==> src/rtl/fetch_stage.sv <==
// MIPS IF stage: PC register, combinational instruction-memory addressing, IF/ID register.
// Optional FETCH_PERF_CNT_EN adds fetch/bubble performance counters.
module fetch_stage #(
  parameter int          ADDR_W   = 6,
  parameter logic [31:0] RESET_PC = 32'h0000_0000
) (
  input  logic              clk,
  input  logic              rst_n,
  output logic [ADDR_W-1:0] imem_a,
  input  logic [31:0]       imem_rd,
  input  logic              stall_i,
  input  logic              redirect_i,
  input  logic [31:0]       redirect_pc_i,
  output logic [31:0]       fetch_pc_o,
  output logic [31:0]       pc_o,
  output logic [31:0]       pc_plus4_o,
  output logic [31:0]       instr_o,
  output logic              valid_o,
  output logic              halted_o
`ifdef FETCH_PERF_CNT_EN
  ,
  output logic [31:0]       fetch_cnt_o,
  output logic [31:0]       bubble_cnt_o
`endif
);

  typedef enum logic [1:0] {BOOT, RUN, HALT} state_t;

  // First byte address past the end of instruction memory (33 bits so it never wraps).
  localparam logic [32:0] LIMIT = 33'd1 << (ADDR_W + 2);

  state_t      state, state_nx;
  logic [31:0] pc, pc_nx, pc_plus4;
  logic [31:0] id_pc, id_pc_nx;
  logic [31:0] id_pc4, id_pc4_nx;
  logic [31:0] id_instr, id_instr_nx;
  logic        id_valid, id_valid_nx;
  logic        redir_bad, adv_bad;

  assign pc_plus4  = pc + 32'd4;
  assign redir_bad = (redirect_pc_i[1:0] != 2'b00) || ({1'b0, redirect_pc_i} >= LIMIT);
  assign adv_bad   = ({1'b0, pc_plus4} >= LIMIT);

  always_ff @(posedge clk or negedge rst_n) begin
    if (!rst_n) begin
      state    <= BOOT;
      pc       <= RESET_PC;
      id_pc    <= '0;
      id_pc4   <= '0;
      id_instr <= '0;
      id_valid <= 1'b0;
    end else begin
      state    <= state_nx;
      pc       <= pc_nx;
      id_pc    <= id_pc_nx;
      id_pc4   <= id_pc4_nx;
      id_instr <= id_instr_nx;
      id_valid <= id_valid_nx;
    end
  end

  always_comb begin
    state_nx    = state;
    pc_nx       = pc;
    id_pc_nx    = id_pc;
    id_pc4_nx   = id_pc4;
    id_instr_nx = id_instr;
    id_valid_nx = id_valid;
    case (state)
      BOOT: state_nx = RUN;
      RUN: begin
        if (redirect_i) begin
          id_pc_nx    = '0;
          id_pc4_nx   = '0;
          id_instr_nx = '0;
          id_valid_nx = 1'b0;
          if (redir_bad) state_nx = HALT;
          else           pc_nx    = redirect_pc_i;
        end else if (!stall_i) begin
          // The word at pc is still captured on the edge that runs off the end.
          id_pc_nx    = pc;
          id_pc4_nx   = pc_plus4;
          id_instr_nx = imem_rd;
          id_valid_nx = 1'b1;
          if (adv_bad) state_nx = HALT;
          else         pc_nx    = pc_plus4;
        end
      end
      HALT: begin
        id_pc_nx    = '0;
        id_pc4_nx   = '0;
        id_instr_nx = '0;
        id_valid_nx = 1'b0;
      end
      default: state_nx = BOOT;
    endcase
  end

  assign imem_a     = pc[ADDR_W+1:2];
  assign fetch_pc_o = pc;
  assign pc_o       = id_pc;
  assign pc_plus4_o = id_pc4;
  assign instr_o    = id_instr;
  assign valid_o    = id_valid;
  assign halted_o   = (state == HALT);

`ifdef FETCH_PERF_CNT_EN
  logic fetch_inc, bubble_inc;

  always_comb begin
    fetch_inc  = (state == RUN) && !redirect_i && !stall_i;
    bubble_inc = (state == RUN) && (redirect_i || stall_i);
  end

  always_ff @(posedge clk or negedge rst_n) begin
    if (!rst_n) begin
      fetch_cnt_o  <= '0;
      bubble_cnt_o <= '0;
    end else begin
      if (fetch_inc)  fetch_cnt_o  <= fetch_cnt_o + 32'd1;
      if (bubble_inc) bubble_cnt_o <= bubble_cnt_o + 32'd1;
    end
  end
`endif

endmodule

==> config.mk <==
export PLATFORM = ihp-sg13g2
export DESIGN_NAME = fetch_stage
export DESIGN_NICKNAME = d
export VERILOG_FILES = /design/src/rtl/fetch_stage.sv
export SDC_FILE = /design/constraint.sdc
export NUM_CORES = 1
export LEC_CHECK = 0
export BUFFER_PORTS_ARGS = -buffer_cell sg13g2_buf_2
export CORE_MARGIN = 22
export CORE_UTILIZATION = 47
export DETAILED_ROUTE_END_ITERATION = 12
export GPL_TIMING_DRIVEN = 0
export PLACE_DENSITY = 0.75
export SKIP_CTS_REPAIR_TIMING = 1
export SYNTH_ARGS = -nofsm -noshare
export SYNTH_HDL_FRONTEND = slang
export SYNTH_SLANG_ARGS = --single-unit
==> constraint.sdc <==
create_clock -name clk -period 3 [get_ports clk]
set_input_delay 0.3 -clock clk [delete_from_list [all_inputs] [get_ports clk]]
set_output_delay 0.3 -clock clk [all_outputs]
set_load 0.02 [all_outputs]
==> ihp-sg13g2_excerpts/config.mk <==
# Some lines of ihp-sg13g2/config.mk
# The design's config.mk overrides what is set with ?=.
export DONT_USE_CELLS += \
sg13g2_lgcp_1 \
sg13g2_sighold \
sg13g2_slgcp_1 \
sg13g2_dfrbp_2
export CORE_MARGIN ?= 17.5
export PLACE_DENSITY ?= 0.65
export MIN_ROUTING_LAYER    ?= Metal2
export MAX_ROUTING_LAYER    ?= Metal5
==> ihp-sg13g2_excerpts/tech.lef <==
# Some lines of ihp-sg13g2/lef/sg13g2_tech.lef
LAYER Metal1
  TYPE ROUTING ;
  DIRECTION HORIZONTAL ;
  PITCH 0.42 ;
  WIDTH 0.16 ;
END Metal1
LAYER Metal2
  TYPE ROUTING ;
  DIRECTION VERTICAL ;
  PITCH 0.48 ;
  WIDTH 0.20 ;
END Metal2
LAYER Metal3
  TYPE ROUTING ;
  DIRECTION HORIZONTAL ;
  PITCH 0.42 ;
  WIDTH 0.20 ;
END Metal3
LAYER Metal4
  TYPE ROUTING ;
  DIRECTION VERTICAL ;
  PITCH 0.48 ;
  WIDTH 0.20 ;
END Metal4
LAYER Metal5
  TYPE ROUTING ;
  DIRECTION HORIZONTAL ;
  PITCH 0.42 ;
  WIDTH 0.20 ;
END Metal5
# Some lines of ihp-sg13g2/lef/sg13g2_stdcell.lef
SITE CoreSite
  CLASS CORE ;
  SIZE 0.48 BY 3.78 ;
END CoreSite
==> ihp-sg13g2_excerpts/setRC.tcl <==
# Some lines of ihp-sg13g2/setRC.tcl
# Resistance in kohm and capacitance in pF, per um of wire. Final timing uses extracted values instead.
set_layer_rc -layer Metal2 -resistance 2.53519E-03 -capacitance 1.69121E-04
set_layer_rc -layer Metal3 -resistance 1.54329E-03 -capacitance 1.82832E-04
set_layer_rc -layer Metal4 -resistance 6.31424E-04 -capacitance 1.66454E-04
set_layer_rc -layer Metal5 -resistance 6.84051E-04 -capacitance 8.57431E-05
set_wire_rc -signal -resistance 2.07259E-03 -capacitance 1.73072E-04
set_wire_rc -clock -resistance 2.48603E-03 -capacitance 1.44812E-04
==> ihp-sg13g2_excerpts/cells.lib <==
/* Parts of the Liberty data used for synthesis and timing (excerpt, values as in the source).
   Cells: for some kinds of gate, the type with the most total area after synthesis of the first
   run. Some cells of the worst setup path after synthesis of the first run are included. Some of
   that path's arcs have their delay table, with only the index points near the path's slews and
   loads. Where several tables fit an arc's edges, the slowest sets its delay; tables that set no
   delay on this path are left out. Other cells, attributes and tables are omitted. */
/* ihp-sg13g2/lib/sg13g2_stdcell_typ_1p20V_25C.lib */
library (sg13g2_stdcell_typ_1p20V_25C) {
  delay_model : table_lookup;
  capacitive_load_unit (1,pf);
  leakage_power_unit : "1pW";
  time_unit : "1ns";
  voltage_unit : "1V";
  input_threshold_pct_fall : 50;
  input_threshold_pct_rise : 50;
  nom_temperature : 25;
  nom_voltage : 1.2;
  output_threshold_pct_fall : 50;
  output_threshold_pct_rise : 50;
  slew_lower_threshold_pct_fall : 20;
  slew_lower_threshold_pct_rise : 20;
  slew_upper_threshold_pct_fall : 80;
  slew_upper_threshold_pct_rise : 80;
  operating_conditions (sg13g2_stdcell_typ_1p20V_25C) {
    process : 1;
    temperature : 25;
    voltage : 1.2;
  }
  lu_table_template (TIMING_DELAY_7x7ds1) {
    variable_1 : input_net_transition;
    variable_2 : total_output_net_capacitance;
  }
  cell (sg13g2_a22oi_1) {
    area : 10.8486;
    cell_leakage_power : 138.865;
    pin (Y) {
      direction : "output";
      function : "!((A1*A2)+(B1*B2))";
    }
    pin (A1) {
      direction : "input";
      capacitance : 0.00310361;
    }
    pin (A2) {
      direction : "input";
      capacitance : 0.00309569;
    }
    pin (B1) {
      direction : "input";
      capacitance : 0.00303787;
    }
    pin (B2) {
      direction : "input";
      capacitance : 0.00301539;
    }
  }
  cell (sg13g2_and4_2) {
    area : 16.3296;
    pin (X) {
      direction : "output";
      function : "(A*B*C*D)";
      timing () {
        related_pin : "D";
        timing_sense : positive_unate;
        timing_type : combinational;
        cell_rise (TIMING_DELAY_7x7ds1) {
          index_1 ("0.0186, 0.0966");
          index_2 ("0.001, 0.0468");
          values ( \
            "0.16799, 0.266941", \
            "0.1966, 0.295924" \
          );
        }
      }
    }
    pin (A) {
      direction : "input";
      capacitance : 0.00237367;
    }
    pin (B) {
      direction : "input";
      capacitance : 0.00249258;
    }
    pin (C) {
      direction : "input";
      capacitance : 0.00249039;
    }
    pin (D) {
      direction : "input";
      capacitance : 0.0024971;
    }
  }
  cell (sg13g2_buf_8) {
    area : 23.5872;
    cell_leakage_power : 692.69;
    pin (X) {
      direction : "output";
      function : "A";
      timing () {
        related_pin : "A";
        timing_sense : positive_unate;
        timing_type : combinational;
        cell_fall (TIMING_DELAY_7x7ds1) {
          index_1 ("0.0186, 0.0966, 0.174");
          index_2 ("0.001, 0.1872");
          values ( \
            "0.0630408, 0.128584", \
            "0.100198, 0.166951", \
            "0.124937, 0.193854" \
          );
        }
      }
    }
    pin (A) {
      direction : "input";
      capacitance : 0.00856578;
    }
  }
  cell (sg13g2_dfrbpq_1) {
    area : 48.9888;
    cell_leakage_power : 510.516;
    pin (Q) {
      direction : "output";
      function : "IQ";
      timing () {
        related_pin : "CLK";
        timing_sense : non_unate;
        timing_type : rising_edge;
        cell_rise (TIMING_DELAY_7x7ds1) {
          index_1 ("0.0186, 0.0966, 0.174");
          index_2 ("0.0234, 0.039");
          values ( \
            "0.221556, 0.264872", \
            "0.259702, 0.303134", \
            "0.28525, 0.328671" \
          );
        }
      }
    }
    pin (CLK) {
      direction : "input";
      capacitance : 0.00276968;
    }
    pin (D) {
      direction : "input";
      capacitance : 0.00141962;
    }
    pin (RESET_B) {
      direction : "input";
      capacitance : 0.00508666;
    }
    ff (IQ,IQN) {
      clear : "RESET_B'";
      clocked_on : "CLK";
      next_state : "D";
    }
  }
  cell (sg13g2_inv_1) {
    area : 5.4432;
    cell_leakage_power : 63.0032;
    pin (Y) {
      direction : "output";
      function : "!(A)";
    }
    pin (A) {
      direction : "input";
      capacitance : 0.00286745;
    }
  }
  cell (sg13g2_mux2_1) {
    area : 18.144;
    pin (X) {
      direction : "output";
      function : "(!S*A0)+(S*A1)";
      timing () {
        related_pin : "S";
        timing_sense : negative_unate;
        timing_type : combinational;
        when : "(A0 * !A1)";
        cell_fall (TIMING_DELAY_7x7ds1) {
          index_1 ("0.0966, 0.174, 0.3294, 0.6408");
          index_2 ("0.001, 0.0234, 0.039");
          values ( \
            "0.171992, 0.237997, 0.274246", \
            "0.193266, 0.259153, 0.295551", \
            "0.223782, 0.289763, 0.326061", \
            "0.268417, 0.334422, 0.370815" \
          );
        }
      }
    }
    pin (A0) {
      direction : "input";
      capacitance : 0.00278055;
    }
    pin (A1) {
      direction : "input";
      capacitance : 0.00288461;
    }
    pin (S) {
      direction : "input";
      capacitance : 0.00505031;
    }
  }
  cell (sg13g2_nand4_1) {
    area : 10.8864;
    pin (Y) {
      direction : "output";
      function : "!(A*B*C*D)";
      timing () {
        related_pin : "D";
        timing_sense : negative_unate;
        timing_type : combinational;
        cell_fall (TIMING_DELAY_7x7ds1) {
          index_1 ("0.0186, 0.0966");
          index_2 ("0.001, 0.0234, 0.039");
          values ( \
            "0.0829563, 0.26089, 0.383439", \
            "0.108794, 0.289985, 0.412895" \
          );
        }
      }
    }
    pin (A) {
      direction : "input";
      capacitance : 0.00287103;
    }
    pin (B) {
      direction : "input";
      capacitance : 0.00301034;
    }
    pin (C) {
      direction : "input";
      capacitance : 0.00302907;
    }
    pin (D) {
      direction : "input";
      capacitance : 0.00299934;
    }
  }
  cell (sg13g2_nor4_2) {
    area : 21.7728;
    pin (Y) {
      direction : "output";
      function : "!(A+B+C+D)";
      timing () {
        related_pin : "A";
        timing_sense : negative_unate;
        timing_type : combinational;
        cell_rise (TIMING_DELAY_7x7ds1) {
          index_1 ("0.174, 0.3294");
          index_2 ("0.001, 0.0468");
          values ( \
            "0.153314, 0.431654", \
            "0.175937, 0.465974" \
          );
        }
      }
    }
    pin (A) {
      direction : "input";
      capacitance : 0.00575888;
    }
    pin (B) {
      direction : "input";
      capacitance : 0.00571716;
    }
    pin (C) {
      direction : "input";
      capacitance : 0.00567206;
    }
    pin (D) {
      direction : "input";
      capacitance : 0.00553397;
    }
  }
  cell (sg13g2_o21ai_1) {
    area : 9.072;
    pin (Y) {
      direction : "output";
      function : "!((A1+A2)*B1)";
      timing () {
        related_pin : "A2";
        timing_sense : negative_unate;
        timing_type : combinational;
        cell_rise (TIMING_DELAY_7x7ds1) {
          index_1 ("0.0186, 0.0966, 0.174");
          index_2 ("0.001, 0.0234");
          values ( \
            "0.0584838, 0.216364", \
            "0.0878974, 0.251992", \
            "0.108542, 0.286795" \
          );
        }
      }
    }
    pin (A1) {
      direction : "input";
      capacitance : 0.00337155;
    }
    pin (A2) {
      direction : "input";
      capacitance : 0.0033406;
    }
    pin (B1) {
      direction : "input";
      capacitance : 0.00320963;
    }
  }
}
* The excerpt's cells in the synthesized netlist of the first run *
instances and area
  cell                           number  area (µm²)
  dfrbpq_1                       129     6319.6
  a22oi_1                        84      911.3
  inv_1                          90      489.9
  buf_8                          18      424.6
  o21ai_1                        27      244.9
  nand4_1                        15      163.3
  and4_2                         2       32.7
  nor4_2                         1       21.8
  mux2_1                         1       18.1
  types not in the excerpt (25)  214     2195.4
  total                          581     10821.5

* Worst setup path after synthesis of the first run, arc by arc *
Ideal clock, no wire load.

launch
  kind = reg-to-reg
  launch clock arrival = 0.0000 ns

arc by arc
  cell      arc       edges         slew at the input (ns)  load (pF)  cell delay (ns)
  dfrbpq_1  CLK to Q  rise to rise  0.0000                  0.0287     0.2272
  buf_8     A to X    rise to rise  0.1244                  0.0232     0.1114
  and4_2    D to X    rise to rise  0.0299                  0.0092     0.1898
  nand4_1   D to Y    rise to fall  0.0540                  0.0122     0.1842
  nor4_2    A to Y    fall to rise  0.1740                  0.0160     0.2446
  mux2_1    S to X    rise to fall  0.2039                  0.0024     0.2032
  and4_1    A to X    fall to fall  0.0337                  0.0084     0.0894
  buf_8     A to X    fall to fall  0.0405                  0.0294     0.0835
  o21ai_1   A2 to Y   fall to rise  0.0272                  0.0039     0.0820
  buf_4     A to X    rise to rise  0.0769                  0.0450     0.1384
  buf_16    A to X    rise to rise  0.0625                  0.0259     0.0821
  and2_1    B to X    rise to rise  0.0225                  0.0014     0.0737

at the end point
  data arrival time = 1.7096 ns
  data required time = 2.8825 ns
  path slack = 1.1729 ns

==> results of run 1 <==
==> power by group <==
group / internal, mW / switching (mW)
Combinational: 0.454 / 0.796
Sequential: 2.70 / 0.103
Clock: 1.58 / 0.635
==> synthesized netlist by cell type, drive strengths merged <==
master,instances
nand4,15
inv,91
or2,9
dfrbpq,129
xor2,11
xnor2,18
nand2b,1
o21ai,27
buf,66
nand3,7
nor3,10
nor4,15
a21o,8
a221oi,3
nor2,13
mux2,1
or3,2
nor2b,4
and4,6
a22oi,84
and2,26
nand2,31
a21oi,3
and3,1
==> sequential cells by signal, summed over array words and instances, names as in the netlist <==
name / count
state: 2
pc_plus4_o: 30
instr_o: 32
pc_o: 32
valid_o: 1
fetch_pc_o: 32
==> worst register-to-register path: stages (launching register included) <==
cell,delay (ns)
dfrbpq_1,0.20
buf_8,0.08
buf_1,0.15
and4_2,0.22
nand4_1,0.25
nor4_2,0.32
mux2_1,0.23
and4_1,0.11
buf_8,0.09
buf_1,0.13
o21ai_1,0.15
buf_4,0.18
buf_16,0.09
buf_1,0.16
and2_1,0.13
==> cell type report <==
cell class              count  area [um2]
inverters                  91         497
clock inverters             1        5.44
repair buffers            254        2210
fillers                  1094        7810
clock buffers              49        1500
multi-input cells         295        3090
plain buffers              66         922
flip-flops and latches    129        6320
==> placed cells by master (no fill, tap or decap), types with 15 or more instances in the layout <==
cell	instances
buf_2	207
and2_1	26
buf_8	51
dfrbpq_1	129
xnor2_1	18
a22oi_1	84
nand2_1	29
o21ai_1	27
buf_16	18
buf_1	84
nand4_1	15
inv_1	91
==> metrics by stage <==
stage	area (um2)	utilization, %	power, mW
6_report	14500	65.1	6.27
5_1_grt	14500	65.1	6.49
4_1_cts	14500	65.1	6.29
3_5_place_dp	13000	58.3	4.06
3_3_place_gp	12700	56.6	3.95
2_1_floorplan	10800	-	3.48
==> metal layers <==
layer / track usage, % / vias to the layer above
Metal3: 15.6 / 106
Metal5: 0 / -
Metal1: - / 2666
Metal4: 0.150 / 4
Metal2: 24.3 / 2472
==> how the worst min path moves through the flow <==
stage	start	endpoint	cells after the start
2_1_floorplan	state[0]	pc_plus4_o[3]	2
3_3_place_gp	pc_plus4_o[2]	pc_plus4_o[2]	2
3_5_place_dp	pc_plus4_o[29]	pc_plus4_o[29]	2
4_1_cts	imem_rd[0]	instr_o[0]	3
5_1_grt	imem_rd[11]	instr_o[11]	3
6_report	imem_rd[0]	instr_o[0]	3
==> cell families (layout without fill, tap and decap cells) <==
| family | Yosys count | count (layout) | synth area share (%) |
|---|---|---|---|
| buffers and inverters | 157 | 461 | 13.1 |
| AND/OR/NAND/NOR | 140 | 140 | 12.2 |
| flip-flops | 129 | 129 | 58.4 |
| AO/OA/AOI/OAI | 125 | 125 | 12.3 |
| XOR/XNOR | 29 | 29 | 3.89 |
| multiplexers | 1 | 1 | 0.168 |
==> summary.txt, run 1 <==
Clocking
  • TritonCTS clock tree: built
  • CTS Buf Count: just under 50
  • Clk slew on worst S/H paths: 0.02 ns
  • # H-tree levels: 5
  • Clock Sinks: 129
  • Worst skew pair latency: around 0.36 ns
  • CTS root buffer: buf_8
  • Max Root-Sink Buffers: 3

Placement
  • Setup Slack @ Placement: roughly 0.4 ns
  • Final HPWL DP: ~22 mm
  • Gp weighted congestion: between 0.6 and 0.7
  • Inst Count DP: approximately 840
  • Port-buffer cells: ~200

Die
  • # rows: 39
  • Die area: 38,300 um2
  • Starting density of the core: 48.4%
  • Core area: 22,400 um2
  • Top Ports: 204
  • Die height: 196 um
  • Die X: ~200 um
  • Tap cells: 0

Worst setup path
  • Critical path arrival: ~2.8 ns
  • Top delay family on crit path: simple AND/OR/NAND/NOR gates
  • Worst EP required: roughly 3.2 ns
  • R2R Path End: fetch_pc_o[30]
  • CP max-delay cell: nor4_2
  • Critical path type: reg -> reg
  • CP dominant cell by count: buf_1
  • Flop-to-flop setup slack: approximately 0.40 ns
  • Worst setup path endpoint: fetch_pc_o[30]
  • R2R Path Start: fetch_pc_o[12]
  • Worst r2r path cells: 14
  • Setup crit start: fetch_pc_o[12]
  • Critical Path Max Stage Delay: 0.32 ns
  • CP Cell Sequence: buf_8 -> buf_1 -> and4_2 -> nand4_1 -> nor4_2 -> mux2_1 -> and4_1 -> buf_8 -> buf_1 -> o21ai_1 -> buf_4 -> buf_16 -> buf_1 -> and2_1
  • Crit. End Element: flip-flop
  • Stages on the worst setup path: 14
  • Crit-path max FO: 8
  • CP Buf/Inv Count: 7
  • Worst Setup Start Kind: flip-flop

Global route
  • Vias in the first global route: roughly 5,500
  • Initial antenna violation count: 0
  • Total track usage: about a tenth
  • First-pass GRT wire length: approximately 42 mm
  • Remaining Overflow, GRT: 0
  • Largest net degree at the start of global routing: 17

Timing
  • Worst Skew: ~0.0041 ns
  • Tcrit/Tclk final: between 80% and 90%
  • Pins over their fanout limit: 1
  • Fin. max-slew vios: 0
  • Sum Neg Setup Slack: 0 ns
  • Final hold vios: 0
  • Slew headroom: 86.8%
  • Final WS setup: a little over 0.4 ns
  • Final setup vio count: 0
  • RSZ-0062 raised after global routing: false
  • FMAX: around 380 MHz
  • Slew @ Worst Pin: 0.331 ns
  • Hold slack: 0.130 ns
  • Tmin final: around 2.6 ns

Drt
  • First-pass DRT Iterations: 4
  • Initial DRC Count: 269
  • DR vias: between 5,000 and 6,000
  • Routed wire length on Metal3: roughly 13 mm
  • Routed len/inst: 31.8 um
  • DRC viols: 0
  • Metal2 WL: approximately 15 mm
  • Max Used Layer: Metal5
  • Post-DRT Antenna Nets: 0
  • Metal4 wire length: 754 um
  • Final wirelength: ~28 mm
  • Avg Vias per Cell: between 5 and 6

Power
  • Peak VDD IR: about 0.016 V
  • Power Dens Cells: around 430 nW/um2
  • Leak pwr: slightly above 600 nW

Outcome
  • Outcome: finished with violations
  • Failing checks: max-fanout violations

Logic synthesis
  • Synthesized area: 10,800 um2
  • Synth top area cells: dfrbpq_1 (58%), a22oi_1 (8.4%), inv_1 (4.5%)
  • Syn. warnings: 1
  • Cell variety after synth: 34
  • Syn_nets: about 650
  • Mean Syn Cell Area: 18.6 um2
  • Synth top area share: between 50 and 60%
  • Area leader, netlist: dfrbpq_1
  • Yosys reg bits: roughly 130
  • Syn Inst Count: around 580
  • Post-synthesis sequential area ratio: roughly three fifths

Job
  • Max_cap viols: 0

Final layout
  • Post-route insts no fill: ~890
  • Layout Nets: about 950
  • N_diodes: 0
  • Share of layout cells above drive strength 1: approximately 33%
  • Area delta synth->final: 34.4%

Worst hold path
  • Hold Path Class: in -> reg
(Power assumes the default switching activity.)
==> run 2: changes to the inputs <==
- BUFFER_PORTS_ARGS: -buffer_cell sg13g2_buf_2 -> -buffer_cell sg13g2_buf_4
==> summary.txt, run 2 (synthesis results as in run 1) <==
Worst hold path
  • Hold Path Depth: 3 (unchanged)
  • Hold Path Class: in -> reg

Clocking
  • # H-tree levels: 5 (unchanged)
  • Clk slew on worst S/H paths: 0.02 ns (about the same)
  • CTS Buf Count: 49 (unchanged)
  • Clock Sinks: 129 (unchanged)
  • CTS root buffer: buf_8
  • Worst skew pair latency: 0.38 ns (+0.02 ns)
  • Max Root-Sink Buffers: 3 (unchanged)
  • TritonCTS clock tree: built

Drt
  • Initial DRC Count: 258 (-4.1%)
  • Avg Vias per Cell: 6.00 (+1.1%)
  • Routed len/inst: 32.1 um (+1.0%)
  • DR vias: 5,312 (+1.2%)
  • DRC viols: 0 (unchanged)
  • Final wirelength: 28.5 mm (+1.1%)
  • First-pass DRT Iterations: 5 (+1)
  • Post-DRT Antenna Nets: 0 (unchanged)

Global route
  • GRT Max-Usage Layer: Metal2
  • Metal3 usage: 16.2% (+0.68 points)
  • Remaining Overflow, GRT: 0 (unchanged)
  • Largest net degree at the start of global routing: 17 (unchanged)
  • Initial antenna violation count: 0 (unchanged)
  • Total track usage: 10.0% (+0.27 points)
  • Vias in the first global route: 5,641 (+1.7%)
  • First-pass GRT wire length: 43.3 mm (+2.2%)
  • GR Metal2 Demand/Resource: 24.7% (+0.40 points)
  • Metal4 usage: 0.115% (-0.035 points)

Timing
  • Final hold vios: 0 (unchanged)
  • FMAX: 382 MHz (-0.72%)
  • Tmin final: 2.62 ns (+0.0189 ns)
  • Final setup vio count: 0 (unchanged)
  • Slew @ Worst Pin: 0.353 ns (+0.0213 ns)
  • RSZ-0062 raised after global routing: false
  • Worst Skew: 0.0176 ns (+0.0135 ns)
  • Sum Neg Setup Slack: 0 ns (unchanged)
  • Fin. max-slew vios: 0 (unchanged)
  • Pins over their fanout limit: 1 (unchanged)
  • Slew headroom: 85.9% (-0.85 points)
  • Tcrit/Tclk final: 87.2% (+0.63 points)

Worst setup path
  • Crit-path max FO: 8 (unchanged)
  • Crit. End Element: flip-flop
  • Critical path arrival: 2.86 ns (+0.02 ns)
  • Worst Setup Start Kind: flip-flop
  • Critical path type: reg -> reg
  • Worst r2r path cells: 14 (unchanged)
  • Worst EP required: 3.24 ns (about the same)

Power
  • Leak pwr: 578 nW (-5.1%)
  • Power Dens Cells: 411 nW/um2 (-4.6%)
  • Peak VDD IR: 0.00606 V (-63%)
  • Total power: 6.44 mW (+2.7%)

Placement
  • Gp weighted congestion: 0.607 (-0.21%)
  • Inst Count DP: 836 (+0.12%)
  • Port-buffer cells: 203 (unchanged)
  • Final HPWL DP: 22.7 mm (+1.8%)

Die
  • Die X: 196 um (unchanged)
  • Tap cells: 0 (unchanged)
  • Die area: 38,300 um2 (unchanged)
  • Starting density of the core: 48.4% (unchanged)
  • Top Ports: 204 (unchanged)
  • # rows: 39 (unchanged)
  • Die height: 196 um (unchanged)
  • Core area: 22,400 um2 (unchanged)

Final layout
  • Area delta synth->final: 44.7%
  • Post-route insts no fill: 886 (+0.11%)
  • N_diodes: 0 (unchanged)
  • Share of layout cells above drive strength 1: 33.1% (-0.037 points)
  • Layout Nets: 955 (+0.10%)
  • Most frequent cells in the layout: buf_4 (212), dfrbpq_1 (129), inv_1 (91)
  • Most common cell after layout, fill and taps aside: buf_4

Outcome
  • Failing checks: max-fanout violations
  • Outcome: finished with violations

Job
  • Max_cap viols: 0 (unchanged)
==> run 2: cell types whose count changed in the layout (fill, tap and decap cells not counted), sizes merged <==
cell / change
buf: +1
==> run 2: area by class of cell <==
| class | count | area (um2) |
|---|---|---|
| buffer | 66 | 922 |
| clock buffer | 49 | 1500 |
| clock inverter | 1 | 5.44 |
| fill | 984 | 6700 |
| inverter | 91 | 497 |
| multi-input combinational | 295 | 3090 |
| sequential | 129 | 6320 |
| timing repair buffer | 255 | 3320 |
==> run 2: final timing paths <==
check / startpoint / end / slack, ns
min: imem_rd[29] / instr_o[29] / 0.12
max in group asynchronous: rst_n / fetch_pc_o[13] / 1.69
min in group asynchronous: rst_n / valid_o / 0.44
max reg2reg: fetch_pc_o[12] / fetch_pc_o[12] / 0.38
max: fetch_pc_o[12] / fetch_pc_o[12] / 0.38
min reg2reg: pc_plus4_o[31] / pc_plus4_o[31] / 0.28
==> run 2: critical path: stages, from the launching register on <==
cell	delay [ns]
dfrbpq_1	0.20
buf_8	0.09
buf_1	0.15
and4_2	0.23
nand4_1	0.25
nor4_2	0.31
mux2_1	0.23
and4_1	0.11
buf_8	0.09
buf_1	0.15
o21ai_1	0.14
buf_4	0.18
buf_16	0.09
buf_1	0.15
and2_1	0.13
==> run 2: where the power goes <==
part,total (mW),internal (mW),switching [mW]
Combinational,1.40,0.593,0.806
Clock,2.22,1.58,0.640
Sequential,2.82,2.70,0.117
==> run 2: through the flow <==
step / setup WS [ns] / hold slack [ns] / utilization [%] / instance area, um2
floorplan: 1.17 / 0.319 / - / 10800
global placement: 0.945 / 0.276 / 61.6 / 13800
detailed placement: 0.392 / 0.279 / 63.3 / 14100
CTS: 0.374 / 0.102 / 70.0 / 15700
global route: 0.130 / 0.0686 / 70.0 / 15700
finish: 0.383 / 0.118 / 70.0 / 15700
==> run 2: layer usage <==
| metal | wire (um) | vias up |
|---|---|---|
| Metal1 | - | 2669 |
| Metal4 | 765 | 4 |
| Metal3 | 13000 | 136 |
| Metal5 | 16 | - |
| Metal2 | 14700 | 2503 |
==> run 3: changes to the inputs <==
- CELL_PAD_IN_SITES_DETAIL_PLACEMENT: not set -> 1
- CELL_PAD_IN_SITES_GLOBAL_PLACEMENT: not set -> 2
- CORE_UTILIZATION: 47 -> 37
- PLACE_DENSITY: 0.75 -> not set
- PLACE_DENSITY_LB_ADDON: not set -> 0.1
==> summary.txt, run 3 (synthesis results as in run 1) <==
Timing
  • Final setup vio count: 0 (unchanged)
  • Sum Neg Setup Slack: 0 ns (unchanged)
  • Slew headroom: 85.9% (about the same)
  • Pins over their fanout limit: 1 (unchanged)
  • Tcrit/Tclk final: 93.5% (+6.3 points)
  • Slew @ Worst Pin: 0.354 ns (+0.00140 ns)
  • Tmin final: 2.81 ns (+0.189 ns)
  • Worst Skew: 0.00430 ns (-0.0133 ns)
  • Final WS setup: 0.195 ns (-0.189 ns)
  • FMAX: 356 MHz (-6.7%)
  • Fin. max-slew vios: 0 (unchanged)
  • Hold slack: 0.125 ns (+0.00714 ns)
  • RSZ-0062 raised after global routing: false
  • Final hold vios: 0 (unchanged)

Drt
  • First-pass DRT Iterations: 6 (+1)
  • DRC viols: 0 (unchanged)
  • Post-DRT Antenna Nets: 0 (unchanged)
  • Routed len/inst: 34.4 um (+7.0%)
  • Avg Vias per Cell: 5.87 (-2.0%)
  • Final wirelength: 30.5 mm (+7.1%)
  • Metal4 wire length: 153 um (-80%)
  • Routed wire length on Metal3: 14.5 mm (+12%)
  • Max Used Layer: Metal4
  • Metal2 WL: 15.8 mm (+7.8%)
  • DR vias: 5,210 (-1.9%)
  • Initial DRC Count: 236 (-8.5%)

Worst setup path
  • CP Cell Sequence: buf_8 -> buf_1 -> and4_2 -> nand4_1 -> nor4_2 -> mux2_1 -> and4_1 -> buf_8 -> buf_1 -> o21ai_1 -> buf_4 -> buf_16 -> buf_1 -> and2_1
  • CP dominant cell by count: buf_1
  • Critical Path Max Stage Delay: 0.36 ns (+0.05 ns)
  • CP Buf/Inv Count: 7 (unchanged)
  • R2R Path End: fetch_pc_o[29]
  • Critical path type: reg -> reg
  • Crit. End Element: flip-flop
  • Worst r2r path cells: 14 (unchanged)
  • Stages on the worst setup path: 14 (unchanged)
  • R2R Path Start: fetch_pc_o[12]
  • Top delay family on crit path: simple AND/OR/NAND/NOR gates
  • Worst EP required: 3.25 ns (about the same)
  • Critical path arrival: 3.05 ns (+0.19 ns)
  • CP max-delay cell: nor4_2
  • Flop-to-flop setup slack: 0.19 ns (-0.19 ns)
  • Crit-path max FO: 8 (unchanged)
  • Worst Setup Start Kind: flip-flop

Placement
  • Port-buffer cells: 203 (unchanged)
  • Gp weighted congestion: 0.573 (-5.6%)
  • Post-DP Area: 14,200 um2 (about the same)
  • Final HPWL DP: 24.5 mm (+7.9%)
  • Inst Count DP: 837 (+0.12%)
  • Setup Slack @ Placement: 0.211 ns (-0.182 ns)

Worst hold path
  • Hold_sp: imem_rd[4]
  • Hold Path Depth: 3 (unchanged)
  • WHS Endpoint: instr_o[4]
  • Hold Path Class: in -> reg

Die
  • Die X: 215 um (+9.9%)
  • Core area: 29,100 um2 (+30%)
  • Tap cells: 0 (unchanged)
  • # rows: 45 (+15%)
  • Die area: 46,200 um2 (+21%)
  • Starting density of the core: 37.2% (-11 points)
  • Die height: 215 um (+9.9%)
  • Top Ports: 204 (unchanged)

Clocking
  • Clock Sinks: 129 (unchanged)
  • # H-tree levels: 5 (unchanged)
  • CTS Buf Count: 49 (unchanged)
  • TritonCTS clock tree: built
  • Worst skew pair latency: 0.37 ns (about the same)
  • CTS root buffer: buf_8
  • Max Root-Sink Buffers: 3 (unchanged)
  • Clk slew on worst S/H paths: 0.02 ns (about the same)

Final layout
  • Area delta synth->final: 44.7% (about the same)
  • Final Cell Area: 15,700 um2 (about the same)
  • FILL cells: 1,844 (+87%)
  • Post-route insts no fill: 887 (+0.11%)
  • N_diodes: 0 (unchanged)
  • Most frequent cells in the layout: buf_4 (212), dfrbpq_1 (129), inv_1 (91)
  • Share of layout cells above drive strength 1: 33.0% (-0.037 points)
  • Area occupied by multi-input gates: 3090 um2 (unchanged)
  • Layout Nets: 956 (+0.10%)
  • Most common cell after layout, fill and taps aside: buf_4
  • Register area: 6320 um2 (unchanged)
  • Post-layout util: 53.9% (-16 points)

Global route
  • Total track usage: 8.96% (-1.1 points)
  • First-pass GRT wire length: 45.4 mm (+4.7%)
  • Largest net degree at the start of global routing: 17 (unchanged)
  • Initial antenna violation count: 0 (unchanged)
  • Remaining Overflow, GRT: 0 (unchanged)
  • Vias in the first global route: 5,807 (+2.9%)

Power
  • Peak VDD IR: 0.00703 V (+16%)
  • Power Dens Cells: 412 nW/um2 (+0.26%)
  • Leak pwr: 906 nW (+57%)
  • Total power: 6.46 mW (+0.30%)

Outcome
  • Outcome: finished with violations
  • Failing checks: max-fanout violations

Job
  • Max_cap viols: 0 (unchanged)
run 3: changes by cell type in the layout (fill, tap and decap cells not counted), sizes merged:
cell | previous run | this run
buf | 370 | 371
run 3: layout make-up:
cell class	instances	share of cell area [%]
Multi-Input combinational cell	295	19.7
Timing Repair Buffer	256	21.3
Inverter	91	3.17
Buffer	66	5.88
Clock inverter	1	0.0347
Sequential cell	129	40.3
Clock buffer	49	9.60
run 3: worst max path at each step:
stage | from | to
final | fetch_pc_o[12] | fetch_pc_o[29]
after global routing | fetch_pc_o[12] | fetch_pc_o[21]
after CTS | fetch_pc_o[12] | fetch_pc_o[29]
after detailed placement | fetch_pc_o[12] | fetch_pc_o[29]
after global placement | fetch_pc_o[11] | fetch_pc_o[19]
after floorplan | fetch_pc_o[15] | fetch_pc_o[30]
run 3: worst register-to-register path: stages (launching register included):
cell	delay, ns
dfrbpq_1	0.21
buf_8	0.09
buf_1	0.16
and4_2	0.23
nand4_1	0.27
nor4_2	0.36
mux2_1	0.25
and4_1	0.12
buf_8	0.09
buf_1	0.15
o21ai_1	0.16
buf_4	0.18
buf_16	0.09
buf_1	0.18
and2_1	0.14
run 3: metal layers:
layer / up-vias / track usage, %
Metal1: 2680 / -
Metal5: - / 0
Metal4: 0 / 0
Metal3: 34 / 15.0
Metal2: 2496 / 21.5
run 3: where the power goes:
group	internal [mW]	switching (mW)	total [mW]
registers	2.70	0.112	2.81
logic	0.593	0.826	1.42
clock network	1.58	0.644	2.22
